**config.mk**
```make
export PLATFORM = ihp-sg13g2
export DESIGN_NAME = axis_waddr_arbiter
export DESIGN_NICKNAME = d
export VERILOG_FILES = /design/src/rtl/axis_waddr_arbiter.sv
export SDC_FILE = /design/constraint.sdc
export NUM_CORES = 1
export LEC_CHECK = 0
export BUFFER_PORTS_ARGS = -buffer_cell sg13g2_buf_2
export CORE_AREA = 24 24 494 497
export DETAILED_ROUTE_END_ITERATION = 6
export DIE_AREA = 0 0 518 521
export PLACE_DENSITY_LB_ADDON = 0.12
export SETUP_SLACK_MARGIN = 0.15
export SYNTH_ARGS = -nofsm -noshare
export SYNTH_HDL_FRONTEND = slang
export SYNTH_SLANG_ARGS = --single-unit
```
**constraint.sdc**
```tcl
create_clock -name clk -period 2.25 [get_ports clk]
set_clock_uncertainty 0.1 [all_clocks]
set_input_delay 0.45 -clock clk [delete_from_list [all_inputs] [get_ports clk]]
set_output_delay 0.45 -clock clk [all_outputs]
set_load 0.05 [all_outputs]
```
**src/rtl/axis_waddr_arbiter.sv**
```systemverilog
// axis_waddr_arbiter: round-robin sharing of one AXI write address/data channel between NB_PORTS writers;
// an order FIFO of granted bursts steers write beats from the owning port in address issue order.
module axis_waddr_arbiter #(
   parameter int NB_PORTS       = 4,
   parameter int AXI_LEN_WIDTH  = 8,
   parameter int AXI_ADDR_WIDTH = 32,
   parameter int AXI_DATA_WIDTH = 256,
   parameter int ORDER_LOG2     = 3
) (
   input  logic                                 clk,
   input  logic                                 rst_n,
   input  logic [NB_PORTS*AXI_ADDR_WIDTH-1:0]   req_aaddr,
   input  logic [NB_PORTS*AXI_LEN_WIDTH-1:0]    req_alen,
   input  logic [NB_PORTS-1:0]                  req_avalid,
   output logic [NB_PORTS-1:0]                  req_aready,
   input  logic [NB_PORTS*AXI_DATA_WIDTH-1:0]   req_wdata,
   input  logic [NB_PORTS-1:0]                  req_wvalid,
   output logic [NB_PORTS-1:0]                  req_wready,
   output logic [AXI_ADDR_WIDTH-1:0]            axi_aaddr,
   output logic [AXI_LEN_WIDTH-1:0]             axi_alen,
   output logic                                 axi_avalid,
   input  logic                                 axi_aready,
   output logic [AXI_DATA_WIDTH-1:0]            axi_wdata,
   output logic                                 axi_wlast,
   output logic                                 axi_wvalid,
   input  logic                                 axi_wready
);
   localparam int PW    = $clog2(NB_PORTS);
   localparam int DEPTH = 1 << ORDER_LOG2;
   localparam int CW    = ORDER_LOG2 + 1;

   typedef enum logic [1:0] {S_IDLE = 2'b01, S_ISSUE = 2'b10} state_t;

   state_t                       r_state;
   logic [PW-1:0]                r_last;
   logic [AXI_ADDR_WIDTH-1:0]    r_aaddr;
   logic [AXI_LEN_WIDTH-1:0]     r_alen;
   logic                         r_avalid;
   logic [PW+AXI_LEN_WIDTH-1:0]  r_mem [DEPTH];
   logic [ORDER_LOG2-1:0]        r_wp;
   logic [ORDER_LOG2-1:0]        r_rp;
   logic [CW-1:0]                r_count;
   logic [AXI_LEN_WIDTH-1:0]     r_beat;

   logic                         w_req_any;
   logic [PW-1:0]                w_idx;
   logic [PW-1:0]                w_win;
   logic                         w_grant;
   logic [AXI_ADDR_WIDTH-1:0]    w_gaddr;
   logic [AXI_LEN_WIDTH-1:0]     w_glen;
   logic                         w_push;
   logic                         w_pop;
   logic                         w_ne;
   logic [PW-1:0]                w_hport;
   logic [AXI_LEN_WIDTH-1:0]     w_hlen;

   // descending scan so the port nearest last_winner+1 is the final (winning) assignment
   always_comb begin
      w_req_any = 1'b0;
      w_win     = '0;
      w_idx     = '0;
      for (int k = NB_PORTS; k >= 1; k--) begin
         w_idx = PW'((int'(r_last) + k) % NB_PORTS);
         if (req_avalid[w_idx]) begin
            w_req_any = 1'b1;
            w_win     = w_idx;
         end
      end
   end

   always_comb begin
      w_gaddr = '0;
      w_glen  = '0;
      for (int p = 0; p < NB_PORTS; p++)
         if (w_win == PW'(p)) begin
            w_gaddr = req_aaddr[p*AXI_ADDR_WIDTH +: AXI_ADDR_WIDTH];
            w_glen  = req_alen[p*AXI_LEN_WIDTH +: AXI_LEN_WIDTH];
         end
   end

   assign w_grant    = rst_n && (r_state == S_IDLE) && (r_count < CW'(DEPTH)) && w_req_any;
   assign req_aready = w_grant ? (NB_PORTS'(1'b1) << w_win) : '0;
   assign w_push     = (r_state == S_ISSUE) && axi_aready;
   assign w_ne       = (r_count != '0);
   assign {w_hport, w_hlen} = r_mem[r_rp];
   assign axi_wlast  = w_ne && (r_beat == w_hlen);
   assign w_pop      = axi_wvalid && axi_wready && axi_wlast;
   assign axi_aaddr  = r_aaddr;
   assign axi_alen   = r_alen;
   assign axi_avalid = r_avalid;

   always_comb begin
      axi_wdata  = '0;
      axi_wvalid = 1'b0;
      req_wready = '0;
      for (int p = 0; p < NB_PORTS; p++)
         if (w_ne && (w_hport == PW'(p))) begin
            axi_wdata     = req_wdata[p*AXI_DATA_WIDTH +: AXI_DATA_WIDTH];
            axi_wvalid    = req_wvalid[p];
            req_wready[p] = axi_wready;
         end
   end

   always_ff @(posedge clk or negedge rst_n) begin
      if (!rst_n) begin
         r_state  <= S_IDLE;
         r_last   <= PW'(NB_PORTS - 1);
         r_aaddr  <= '0;
         r_alen   <= '0;
         r_avalid <= 1'b0;
      end else begin
         case (r_state)
            S_IDLE:
               if (w_grant) begin
                  r_state  <= S_ISSUE;
                  r_last   <= w_win;
                  r_aaddr  <= w_gaddr;
                  r_alen   <= w_glen;
                  r_avalid <= 1'b1;
               end
            S_ISSUE:
               if (axi_aready) begin
                  r_state  <= S_IDLE;
                  r_avalid <= 1'b0;
               end
            default: begin
               r_state  <= S_IDLE;
               r_avalid <= 1'b0;
            end
         endcase
      end
   end

   always_ff @(posedge clk or negedge rst_n) begin
      if (!rst_n) begin
         r_wp    <= '0;
         r_rp    <= '0;
         r_count <= '0;
         r_beat  <= '0;
      end else begin
         if (w_push) r_wp <= r_wp + ORDER_LOG2'(1);
         if (w_pop) r_rp <= r_rp + ORDER_LOG2'(1);
         r_count <= r_count + CW'(w_push) - CW'(w_pop);
         if (axi_wvalid && axi_wready) r_beat <= axi_wlast ? '0 : r_beat + AXI_LEN_WIDTH'(1);
      end
   end

   always_ff @(posedge clk)
      if (w_push) r_mem[r_wp] <= {r_last, r_alen};

endmodule

```
==> results of run 1 <==
## layer usage
layer | wire length (um) | part of all wire [%] | vias to the layer above | global-route usage (%)
Metal5 | 229 | 0.10 | - | 0
Metal4 | 14100 | 6.2 | 30 | 0.857
Metal3 | 105000 | 46 | 978 | 17.0
Metal2 | 108000 | 47 | 10909 | 23.5
Metal1 | - | - | 9931 | -
## critical path, delay by kind of cell (launching register included)
kind / cells / cell delay [ps]
multiplexers: 2 / 440
AO/OA/AOI/OAI: 1 / 90
flip-flops: 1 / 220
buffers and inverters: 7 / 600
AND/OR/NAND/NOR: 3 / 310
## sequential cells by signal, indices dropped and copies added, names as in the netlist
name and flops:
r_mem 80, axi_aaddr 32, axi_alen 8, r_beat 8
r_count 4, r_rp 3, r_wp 3, r_last 2
r_state 2
## area by class of cell
cell class / count / area [um2] / area share (%)
antenna: 25 / 136 / 0.253
clock buffer: 49 / 2220 / 4.14
clock inverter: 14 / 76.2 / 0.142
inverter: 154 / 911 / 1.70
multi-input combinational: 1111 / 16600 / 30.8
sequential: 142 / 6960 / 13.0
tie: 80 / 581 / 1.08
timing repair buffer: 1963 / 26300 / 48.9
## worst paths after layout
| check | depth (start not counted) | from | slack, ps | end |
|---|---|---|---|---|
| setup / recovery | 13 | r_rp[1]$_DFFE_PN0P_ | -260 | axi_wdata[201] |
| hold reg to reg | 2 | r_mem[5][8]$_DFFE_PP_ | 180 | r_mem[5][8]$_DFFE_PP_ |
| max in group asynchronous | 5 | rst_n | 820 | axi_aaddr[11]$_DFFE_PN0P_ |
| hold / removal | 2 | r_mem[5][8]$_DFFE_PP_ | 180 | r_mem[5][8]$_DFFE_PP_ |
| min in group asynchronous | 1 | rst_n | 320 | r_state[1]$_DFFE_PN0P_ |
| setup reg to reg | 15 | r_rp[1]$_DFFE_PN0P_ | -20 | r_count[3]$_DFF_PN0_ |
## what timing repair did
action                                  CTS  global route
endpoints found under the hold margin     0             0
endpoints found under the setup margin  277           279
pin swaps                               112           208
setup buffers                            60            58
resized for setup                       627           425
hold buffers                              0             0
## stage by stage
| step | area (um2) | cells | util [%] | hold slack, ps | worst slack [ps] |
|---|---|---|---|---|---|
| global placement | 41900 | 3332 | 19.0 | 182 | -195 |
| global route | 53700 | 3535 | 24.4 | 189 | -384 |
| detailed placement | 41900 | 3332 | 19.0 | 183 | -199 |
| CTS | 49300 | 3455 | 22.4 | 189 | -319 |
| finish | 53700 | 3538 | 24.4 | 184 | -260 |
| floorplan | 26600 | 1680 | - | 162 | 146 |
## cell usage in the layout, fill, tap and decap left out, types with 3 or more instances in the layout
cell / Yosys / layout
sg13g2_a21o_1: 7 / 7
sg13g2_a21oi_1: 3 / 3
sg13g2_a22oi_1: 369 / 369
sg13g2_and2_1: 14 / 12
sg13g2_antennanp: 0 / 25
sg13g2_buf_1: 114 / 144
sg13g2_buf_16: 6 / 154
sg13g2_buf_2: 55 / 1305
sg13g2_buf_4: 6 / 113
sg13g2_buf_8: 12 / 296
sg13g2_dfrbpq_1: 142 / 140
sg13g2_inv_1: 154 / 138
sg13g2_inv_2: 0 / 27
sg13g2_mux2_1: 410 / 381
sg13g2_mux2_2: 8 / 37
sg13g2_mux4_1: 57 / 57
sg13g2_nand2_1: 96 / 39
sg13g2_nand2_2: 0 / 57
sg13g2_nand2b_1: 7 / 6
sg13g2_nand3_1: 7 / 7
sg13g2_nand4_1: 3 / 3
sg13g2_nor2_1: 13 / 11
sg13g2_nor2b_1: 4 / 4
sg13g2_nor3_1: 6 / 4
sg13g2_nor4_1: 9 / 3
sg13g2_nor4_2: 2 / 8
sg13g2_o21ai_1: 70 / 70
sg13g2_tiehi: 1 / 80
sg13g2_xnor2_1: 16 / 16
## cells by family (layout without fill, tap and decap cells)
group,count (synthesis),in the layout,share of synthesized area [%]
xor gates and xnor gates,18,18,1.01
buffers and inverters,347,2180,10.8
AOI/OAI and AO/OA,450,450,18.4
and+or+nand+nor,168,168,5.36
DFF,142,142,26.8
other,1,105,0.0280
muxes,475,475,37.6
==> results by stage, run 1 <==
Status:
- The flow ran to the end, but the final reports show violations.
- The checks that failed: fanout limit, setup timing.

Setup path:
- The arrival time of the worst setup path is 1960 ps.
- The critical path launch point type is a flop.
- For this design, the slowest cell found on the critical path is sg13g2_mux4_1.
- The element type at the critical path end is an output port.
- Walking the worst path, the cells encountered are mux2_2 -> mux4_1 -> nor2b_2 -> buf_8 -> and2_2 -> buf_16 -> buf_16 -> buf_16 -> buf_4 -> buf_8 -> a22oi_1 -> nand2_1 -> buf_4.
- The cell with the most instances on the worst path is sg13g2_buf_16.
- The largest fanout of any net on the critical path is 8.
- The startpoint-to-endpoint class of the critical path is flop to output port.
- In this design, the stage delay of the slowest critical-path cell is 250 ps.
- The endpoint required time on the critical path is 1700 ps.

Clock tree:
- The clock insertion delay at the later pin of the skew report is 300 ps.
- The cell sitting at the root of the clock tree is a sg13g2_buf_16.
- TritonCTS built the clock tree.
- The worst-case clock buffer depth is 3.
- The clock slew at the register clock pins of the worst setup and hold paths is 20 ps.
- The number of H-tree branching levels is 5.
- The number of clock buffers added by TritonCTS is 49.
- The clock net in this run drives a total of 142 sinks.

STA:
- The final count of hold timing violations was 0.
- The aggregate negative setup slack is -35,670 ps.
- The period utilization is 112%.
- The worst-margin pin slew is 302 ps.
- The normalized max-slew margin is 88.0%.
- The number of slew-limit violations in the final report is 0.
- Derived from the worst setup path, the maximum achievable clock frequency is 0.398 GHz.
- The number of max-fanout violations in the final report is 1.
- The count of final setup violators is 261.
- The final period demand of the worst path is 2510 ps.
- Setup repair after global routing could not meet its margin everywhere.
- The final worst-path setup slack is -260 ps.

Synth:
- After synthesis the cells add up to 0.0260 mm2.
- Counting instances in the post-synthesis netlist gives the leading cell types as sg13g2_mux2_1 (410), sg13g2_a22oi_1 (369), sg13g2_inv_1 (154).
- The post-synthesis cell type with the largest combined area is sg13g2_mux2_1.
- The most frequently used flop master after synthesis is sg13g2_dfrbpq_1.
- By instance count, the leading cell after synthesis is sg13g2_mux2_1.
- For this run, the number of Yosys warnings is 1.
- After synthesis, the largest area contributor takes up 28.7% of total cell area.
- The count of different cell masters after synthesis is 33.
- After synthesis the netlist holds a flip-flop and latch count of 142.
- Sorting the synthesized cells by area gives the leading types as sg13g2_mux2_1 (29%), sg13g2_dfrbpq_1 (27%), sg13g2_a22oi_1 (15%), sg13g2_mux4_1 (8.4%), sg13g2_inv_1 (3.2%).
- The sequential element share of the synthesized area is 26.8%.
- Synthesis produced a netlist whose cell count is 1,601.
- A synthesized cell averages 16.2 um2.

Floorplan:
- The floorplan step set the die width to 518 um.
- The die is 521 um tall.
- The initial standard-cell utilization of the core is 11.8%.
- For this floorplan the total number of well-tap instances is 0.
- The area inside the core boundary is 0.220 mm2.
- The die covers 0.270 mm2.
- 1,503 I/O pins were placed.
- Row generation in the floorplan step produced 124 rows.

Routing:
- The routed layout has 21,848 vias.
- The post-detailed-route via-to-cell ratio is 6.18.
- The total wirelength of the detailed-routed design is 227 mm.
- The detailed router finished its first iteration with 2,232 violations.
- Dividing the detail-routed wire length by the instance count gives 64.2 um.
- The post-route antenna net violation count is 0.
- The post-detailed-route DRC marker count is 0.
- The first detailed-routing pass took 5 iterations.

Placed design:
- The sum of net half-perimeters after detailed placement is 209 mm.
- At the end of routability-driven placement, the weighted congestion stood at 0.727.
- Buffers placed on the I/O ports in this run total 1,502.

Cells and area:
- The post-route netlist has 57.2% of its cells at a drive strength greater than 1.
- From synthesis to final layout, the design area changed by 107%.
- The net count of the finished layout is 4,697.
- The final-layout fill cell count is 15,560.

Min path:
- The path class of the lowest-slack min-delay path is flop to flop.

Global route:
- The global-route wire length before repair is 272 mm.
- Global routing used 10.2% of the available tracks.
- The total overflow left after global routing is 0.
- The largest net degree at the start of global routing is 17.
- The initial antenna violation count came to 46.
- The number of global-route vias before repair came to 21,765.

Flow run:
- The max-cap check violation count is 0.
Power of run 1 is left out: the tool's default activity adds up to more than one toggle a clock period on the data nets, which glitch-free logic cannot reach.
==> inputs of run 2 (changes only) <==
- CORE_AREA: 24 24 494 497 -> 24 24 490 493
- CTS_CLUSTER_DIAMETER: not set -> 60
- DIE_AREA: 0 0 518 521 -> 0 0 514 517
- clock period: 2.25 -> 2.24 ns (I/O delays scaled with it)
==> run 2 against run 1 <==
Effect of this change:
- via count up 0.83%
- the run still ends with fanout limit, setup timing unresolved
- worst setup slack worse by 43 ps
- cell count down 1.3%
- critical path depth down 2
- non-clock buffer count down 46
- critical endpoint is now axi_wdata[64]
==> results by stage, run 2 (synthesis results as in run 1) <==
Status:
- The flow ran to the end, but the final reports show violations.
- The checks that failed: fanout limit, setup timing.

Floorplan:
- The area inside the core boundary was 0.216 mm2 (-1.7%).
- The die area is 0.266 mm2 (-1.5%).
- The floorplan row count is 123 (-0.81%).
- The initial standard-cell utilization of the core is 12.0% (+0.21 points).
- The die width is 514 um (-0.77%).
- The die boundary height is 517 um (-0.77%).
- The inserted tap cell count is 0 (unchanged).
- The top-level I/O count is 1,503 (unchanged).

Placed design:
- The sum of net half-perimeters after detailed placement is 227 mm (+8.8%).
- The post-place setup slack is -170 ps (+29.1 ps).
- The count of input and output buffers is 1,502 (unchanged).
- The placer congestion estimate was 0.766 (+5.3%).
- The cell area after placement is 0.0420 mm2 (+0.37%).

Setup path:
- The setup slack on the worst flop-to-flop path was 40 ps (+60 ps).
- The destination of the worst register-to-register timing path is r_count[3]$_DFF_PN0_.
- In this run the critical register-to-register path is launched from r_rp[1]$_DFFE_PN0P_.
- The worst setup path is captured at an output port.
- The endpoint required time on the critical path is 1690 ps (about the same).
- The largest fanout of any net on the critical path is 8 (unchanged).
- The startpoint-to-endpoint class of the critical path is flop to output port.
- STA classifies the critical path startpoint as a flop.
- The arrival time of the worst setup path was 2000 ps (+40 ps).
- The cell depth of the worst flop-to-flop path is 14 (-1).

Routing:
- The Metal4 layer wire length in the routed design is 12.4 mm (-12%).
- The average detailed-routed wire length per instance came to 69.9 um (+8.8%).
- The total wirelength of the detailed-routed design is 244 mm (+7.4%).
- The highest metal layer with signal wires is Metal5.
- The number of detailed-routing iterations run before antenna repair is 5 (unchanged).
- The detailed-routing wirelength on Metal2 was 114 mm (+6.0%).
- The length of routed Metal3 wiring came to 116 mm (+9.8%).
- The post-route antenna net violation count is 0 (unchanged).
- The via count was 22,030 (+0.83%).
- The post-detailed-route DRC marker count is 0 (unchanged).
- The post-detailed-route via-to-cell ratio is 6.31 (+2.2%).
- The number of DRC violations after detailed-routing iteration 0 is 1,964 (-12%).

Clock tree:
- The number of clock sinks seen by CTS is 142 (unchanged).
- The clock slew at the register clock pins of the worst setup and hold paths is 20 ps (about the same).
- The post-cts hold buffer count is 0 (unchanged).
- The number of buffers inserted during clock tree synthesis came to 49 (unchanged).
- The number of H-tree branching levels is 5 (unchanged).
- The worst-case clock buffer depth is 3 (unchanged).
- The clock insertion delay at the later pin of the skew report is 290 ps (about the same).
- TritonCTS built the clock tree.
- The root cell of the clock tree is sg13g2_buf_16.

Min path:
- The hold-critical path endpoint is r_mem[7][8]$_DFFE_PP_.
- The path class of the tightest hold or removal check is flop to flop.
- The hold path depth was 2 (unchanged).
- The startpoint of the tightest hold check path is r_mem[7][8]$_DFFE_PP_.

STA:
- The period utilization is 114%.
- The final worst-path setup slack is -304 ps (-43.4 ps).
- The count of final setup violators came to 247 (-5.4%).
- The aggregate negative setup slack is -33,160 ps (+2510 ps).
- Counting I/O delays and the setup requirement, the final critical path takes 2540 ps.
- Setup repair after global routing could not meet its margin everywhere.
- The number of max-fanout violations in the final report is 1 (unchanged).
- The highest achievable clock rate is 0.393 GHz.
- The final count of hold timing violations is 0 (unchanged).
- The normalized max-slew margin is 87.5% (-0.48 points).
- The worst-margin pin slew came to 314 ps (+12.0 ps).
- The number of slew-limit violations in the final report is 0 (unchanged).
- The worst hold margin is 188 ps (+4.00 ps).

Cells and area:
- The top cell types in the final layout, fill and taps aside, are sg13g2_buf_2 (1,313), sg13g2_mux2_1 (406), sg13g2_a22oi_1 (369).
- The number of flip-flops in the largest register is 80 (unchanged).
- The finished layout cell area is 0.0518 mm2 (-3.6%).
- The top register by number of flip-flops is r_mem.
- The library cell used most frequently in the layout, excluding fill and tap cells, is sg13g2_buf_2.
- The final net count is 4,651 (-0.98%).
- The ratio of cells with drive above 1 in the final layout was 55.8% (-1.5 points).
- Relative to the synthesized area, the layout overhead comes to 99.4%.

Global route:
- The all-layer global routing usage was 11.2% (+1.1 points).
- The total grt overflow is 0 (unchanged).
- The initial antenna violation count is 74 (+61%).
- The number of global-route vias before repair is 21,974 (+0.96%).
- The largest net degree at the start of global routing came to 17 (unchanged).
- The global-route wire length before repair was 292 mm (+7.6%).

Flow run:
- The max-cap check violation count came to 0 (unchanged).
-- run 2: cell count changes in the layout (fill, tap and decap cells not counted), sizes merged --
| cell | delta |
|---|---|
| buf | -46 |
| antennanp | -1 |
-- run 2: layout make-up --
type	instances	area [um2]
flip-flops and latches	142	6960
repair buffers	1917	24500
inverters	154	846
clock inverters	14	76.2
fillers	15405	165000
diodes	24	131
tie cells	80	581
clock buffers	49	2220
multi-input cells	1111	16500
-- run 2: worst max-delay path by stage --
stage                              startpoint        endpoint  slack [ps]  cells past startpoint
after floorplan                 req_avalid[3]   req_aready[2]         140                      9
after global placement    r_rp[1]$_DFFE_PN0P_   axi_wdata[32]        -130                      9
after detailed placement  r_rp[1]$_DFFE_PN0P_   axi_wdata[32]        -170                      9
after CTS                 r_rp[1]$_DFFE_PN0P_  axi_wdata[254]        -350                     11
after global routing      r_rp[1]$_DFFE_PN0P_   axi_wdata[44]        -420                     11
final                     r_rp[1]$_DFFE_PN0P_   axi_wdata[64]        -300                     11
-- run 2: stage by stage --
step / cells / utilization, %
detailed placement: 3326 / 19.4
global route: 3487 / 23.9
global placement: 3325 / 19.4
CTS: 3452 / 23.3
finish: 3491 / 23.9
floorplan: 1680 / -
-- run 2: routing by layer --
metal,vias up,track usage [%]
Metal5,-,0.344
Metal4,111,0.921
Metal3,1049,19.3
Metal2,11036,24.9
Metal1,9834,-
-- run 2: critical path: stages, from the launching register on --
cell	delay (ps)
sg13g2_dfrbpq_2	210
sg13g2_mux2_2	150
sg13g2_mux4_1	200
sg13g2_nor2b_2	210
sg13g2_buf_8	120
sg13g2_buf_1	110
sg13g2_buf_16	100
sg13g2_buf_8	80
sg13g2_a22oi_1	60
sg13g2_o21ai_1	190
sg13g2_buf_4	160
sg13g2_buf_4	130
-- run 2: repair_timing --
action	4_1_cts	5_1_grt
endpoints found under the setup margin	278	280
setup buffers	63	15
resized for setup	723	100
pin swaps	175	81
endpoints found under the hold margin	0	0
Power of run 2 is left out for the same reason.
==> inputs of run 3 (changes only) <==
--- a/config.mk
+++ b/config.mk
@@ -12,4 +12,5 @@
 export DIE_AREA = 0 0 514 517
 export PLACE_DENSITY_LB_ADDON = 0.12
+export REMOVE_ABC_BUFFERS = 1
 export SETUP_SLACK_MARGIN = 0.15
 export SYNTH_ARGS = -nofsm -noshare
--- a/constraint.sdc
+++ b/constraint.sdc
@@ -3,3 +3,3 @@
 set_input_delay 0.448 -clock clk [delete_from_list [all_inputs] [get_ports clk]]
 set_output_delay 0.448 -clock clk [all_outputs]
-set_load 0.05 [all_outputs]
+set_load 0.1 [all_outputs]
==> run 3 against run 2 <==
Effect of this change:
- the flow still finishes with violations (fanout limit, setup timing)
- non-clock buffer count increased by 99
- utilization rose by 5.0 points
- first-iteration DRC count up 19%
- wire length rose by 9.4%
- critical path type unchanged
- critical endpoint is now axi_wdata[210]
- largest cell class unchanged
==> results by stage, run 3 (synthesis results as in run 1) <==
Status:
- The flow ran to the end, but the final reports show violations.
- The checks that failed: fanout limit, setup timing.

Setup path:
- The cell depth of the worst flop-to-flop path is 17 (+3).
- The critical path launch point type is a flop.
- The largest fanout of any net on the critical path is 6 (-2).
- STA classifies the critical path endpoint as an output port.
- The startpoint-to-endpoint class of the critical path is flop to output port.
- The most critical setup path has its startpoint at r_rp[0]$_DFFE_PN0P_.
- In this run the critical register-to-register path is launched from r_rp[0]$_DFFE_PN0P_.
- The endpoint required time on the critical path is 1690 ps (about the same).
- The arrival time of the worst setup path is 2000 ps (about the same).

Routing:
- The post-detailed-route DRC marker count is 0 (unchanged).
- The post-route antenna net violation count is 0 (unchanged).
- The post-detailed-route via-to-cell ratio is 6.35 (+0.57%).
- The total wirelength of the detailed-routed design is 267 mm (+9.4%).
- The number of DRC violations after detailed-routing iteration 0 came to 2,330 (+19%).
- The detailed-routing wirelength on Metal2 is 122 mm (+6.6%).
- The via count is 22,873 (+3.8%).
- The length of routed Metal3 wiring came to 127 mm (+9.8%).
- The number of detailed-routing iterations run before antenna repair is 5 (unchanged).
- The Metal4 layer wire length in the routed design is 16.9 mm (+36%).
- The average detailed-routed wire length per instance is 74.1 um (+6.0%).

Cells and area:
- The final net count is 4,750 (+2.1%).
- The final standard cell count with taps included and fillers excluded is 3,604 (+3.2%).
- The top cell types in the final layout, fill and taps aside, are sg13g2_buf_2 (1,296), sg13g2_buf_16 (458), sg13g2_mux2_1 (391).
- The ratio of cells with drive above 1 in the final layout came to 60.7% (+4.9 points).
- The top register by number of flip-flops is r_mem.
- The number of flip-flops in the largest register is 80 (unchanged).
- The area growth from synthesis to layout is 141%.
- The commonest non-fill, non-tap cell in the layout is sg13g2_buf_2.
- The final-layout fill cell count was 14,578 (-5.4%).

Floorplan:
- The die boundary height came to 517 um (unchanged).
- The area inside the core boundary is 0.216 mm2 (unchanged).
- The die width came to 514 um (unchanged).
- The top-level I/O count is 1,503 (unchanged).
- The initial standard-cell utilization of the core was 12.0% (unchanged).
- The die area is 0.266 mm2 (unchanged).
- The floorplan row count is 123 (unchanged).
- The inserted tap cell count is 0 (unchanged).

Clock tree:
- The number of buffers inserted during clock tree synthesis is 49 (unchanged).
- The clock slew at the register clock pins of the worst setup and hold paths came to 20 ps (about the same).
- The post-cts hold buffer count was 0 (unchanged).
- The number of H-tree branching levels is 5 (unchanged).
- The root cell of the clock tree is sg13g2_buf_16.
- The clock insertion delay at the later pin of the skew report is 300 ps (about the same).
- The number of clock sinks seen by CTS is 142 (unchanged).
- TritonCTS built the clock tree.
- The worst-case clock buffer depth is 3 (unchanged).

STA:
- The period utilization is 114% (+0.38 points).
- The worst-margin pin slew is 353 ps (+39.6 ps).
- Setup repair after global routing could not meet its margin everywhere.
- The number of slew-limit violations in the final report is 0 (unchanged).
- The highest achievable clock rate was 0.392 GHz (-0.33%).
- The final count of hold timing violations came to 0 (unchanged).
- The final period demand of the worst path is 2550 ps (+8.43 ps).
- The count of final setup violators was 275 (+11%).
- The normalized max-slew margin is 85.9% (-1.6 points).
- The final worst-path setup slack is -312 ps (-8.43 ps).
- The number of max-fanout violations in the final report is 1 (unchanged).

Min path:
- The startpoint identified for the worst hold timing path is r_mem[7][9]$_DFFE_PP_.
- The hold path depth is 2 (unchanged).
- The path class of the lowest-slack min-delay path is flop to flop.

Global route:
- The initial antenna violation count is 86 (+16%).
- The largest net degree at the start of global routing is 17 (unchanged).
- The number of global-route vias before repair is 22,258 (+1.3%).
- The all-layer global routing usage is 12.3% (+1.1 points).
- The total grt overflow is 0 (unchanged).
- The global-route wire length before repair came to 315 mm (+7.9%).

Placed design:
- The post-placement cell count is 3,361 (+1.1%).
- The placer congestion estimate was 0.748 (-2.4%).
- The sum of net half-perimeters after detailed placement came to 246 mm (+8.4%).
- The count of input and output buffers came to 1,502 (unchanged).

Flow run:
- The max-cap check violation count is 0 (unchanged).
## run 3: cell count changes in the layout (fill, tap and decap cells not counted), sizes merged
cell | previous run | this run
buf | 1966 | 2065
antennanp | 24 | 38
## run 3: worst paths after layout
check / to / slack, ps
setup / recovery: axi_wdata[210] / -310
hold / removal: r_mem[7][9]$_DFFE_PP_ / 180
setup reg to reg: r_count[2]$_DFF_PN0_ / -190
hold reg to reg: r_mem[7][9]$_DFFE_PP_ / 180
max in group asynchronous: axi_alen[0]$_DFFE_PN0P_ / 760
min in group asynchronous: axi_aaddr[20]$_DFFE_PN0P_ / 320
## run 3: cell type report
class,count,area (um2),share of cell area (%)
antenna,38,207,0.330
clock buffer,49,2220,3.55
clock inverter,14,76.2,0.122
inverter,154,1130,1.80
multi-input combinational,1111,16500,26.3
sequential,142,6960,11.1
tie,80,581,0.927
timing repair buffer,2016,34900,55.8
## run 3: metrics by stage
step           util [%]  cell area, um2  setup slack [ps]  TNS (ps)  hold slack, ps
2_1_floorplan         -           24600             -4970  -1259770             162
3_3_place_gp       24.3           52700              -158     -4860             175
3_5_place_dp       24.3           52700              -214     -7890             178
4_1_cts            27.8           60200              -361    -65270             184
5_1_grt            28.9           62600              -492   -107340             197
6_report           28.9           62600              -312    -52300             180
## run 3: what timing repair did
item / in CTS / in global routing
hold endpoints to repair: 0 / 0
setup buffers: 79 / 63
gates resized for setup: 593 / 123
setup endpoints to repair: 276 / 279
pin swaps: 256 / 122
## run 3: worst max-delay path, cell delays in order, from the launching register on
cell and delay [ps]:
sg13g2_dfrbpq_2 220, sg13g2_mux4_1 250, sg13g2_mux2_2 170, sg13g2_buf_16 90, sg13g2_buf_1 70, sg13g2_and2_2 90, sg13g2_buf_8 100, sg13g2_buf_16 80
sg13g2_a22oi_1 210, sg13g2_buf_8 140, sg13g2_o21ai_1 140, sg13g2_buf_16 140
## run 3: routing by layer
metal / track usage (%) / share of wire [%]
Metal2: 26.8 / 46
Metal3: 21.2 / 48
Metal5: 0.161 / 0.51
Metal4: 1.55 / 6.3
Power of run 3 is left out for the same reason.
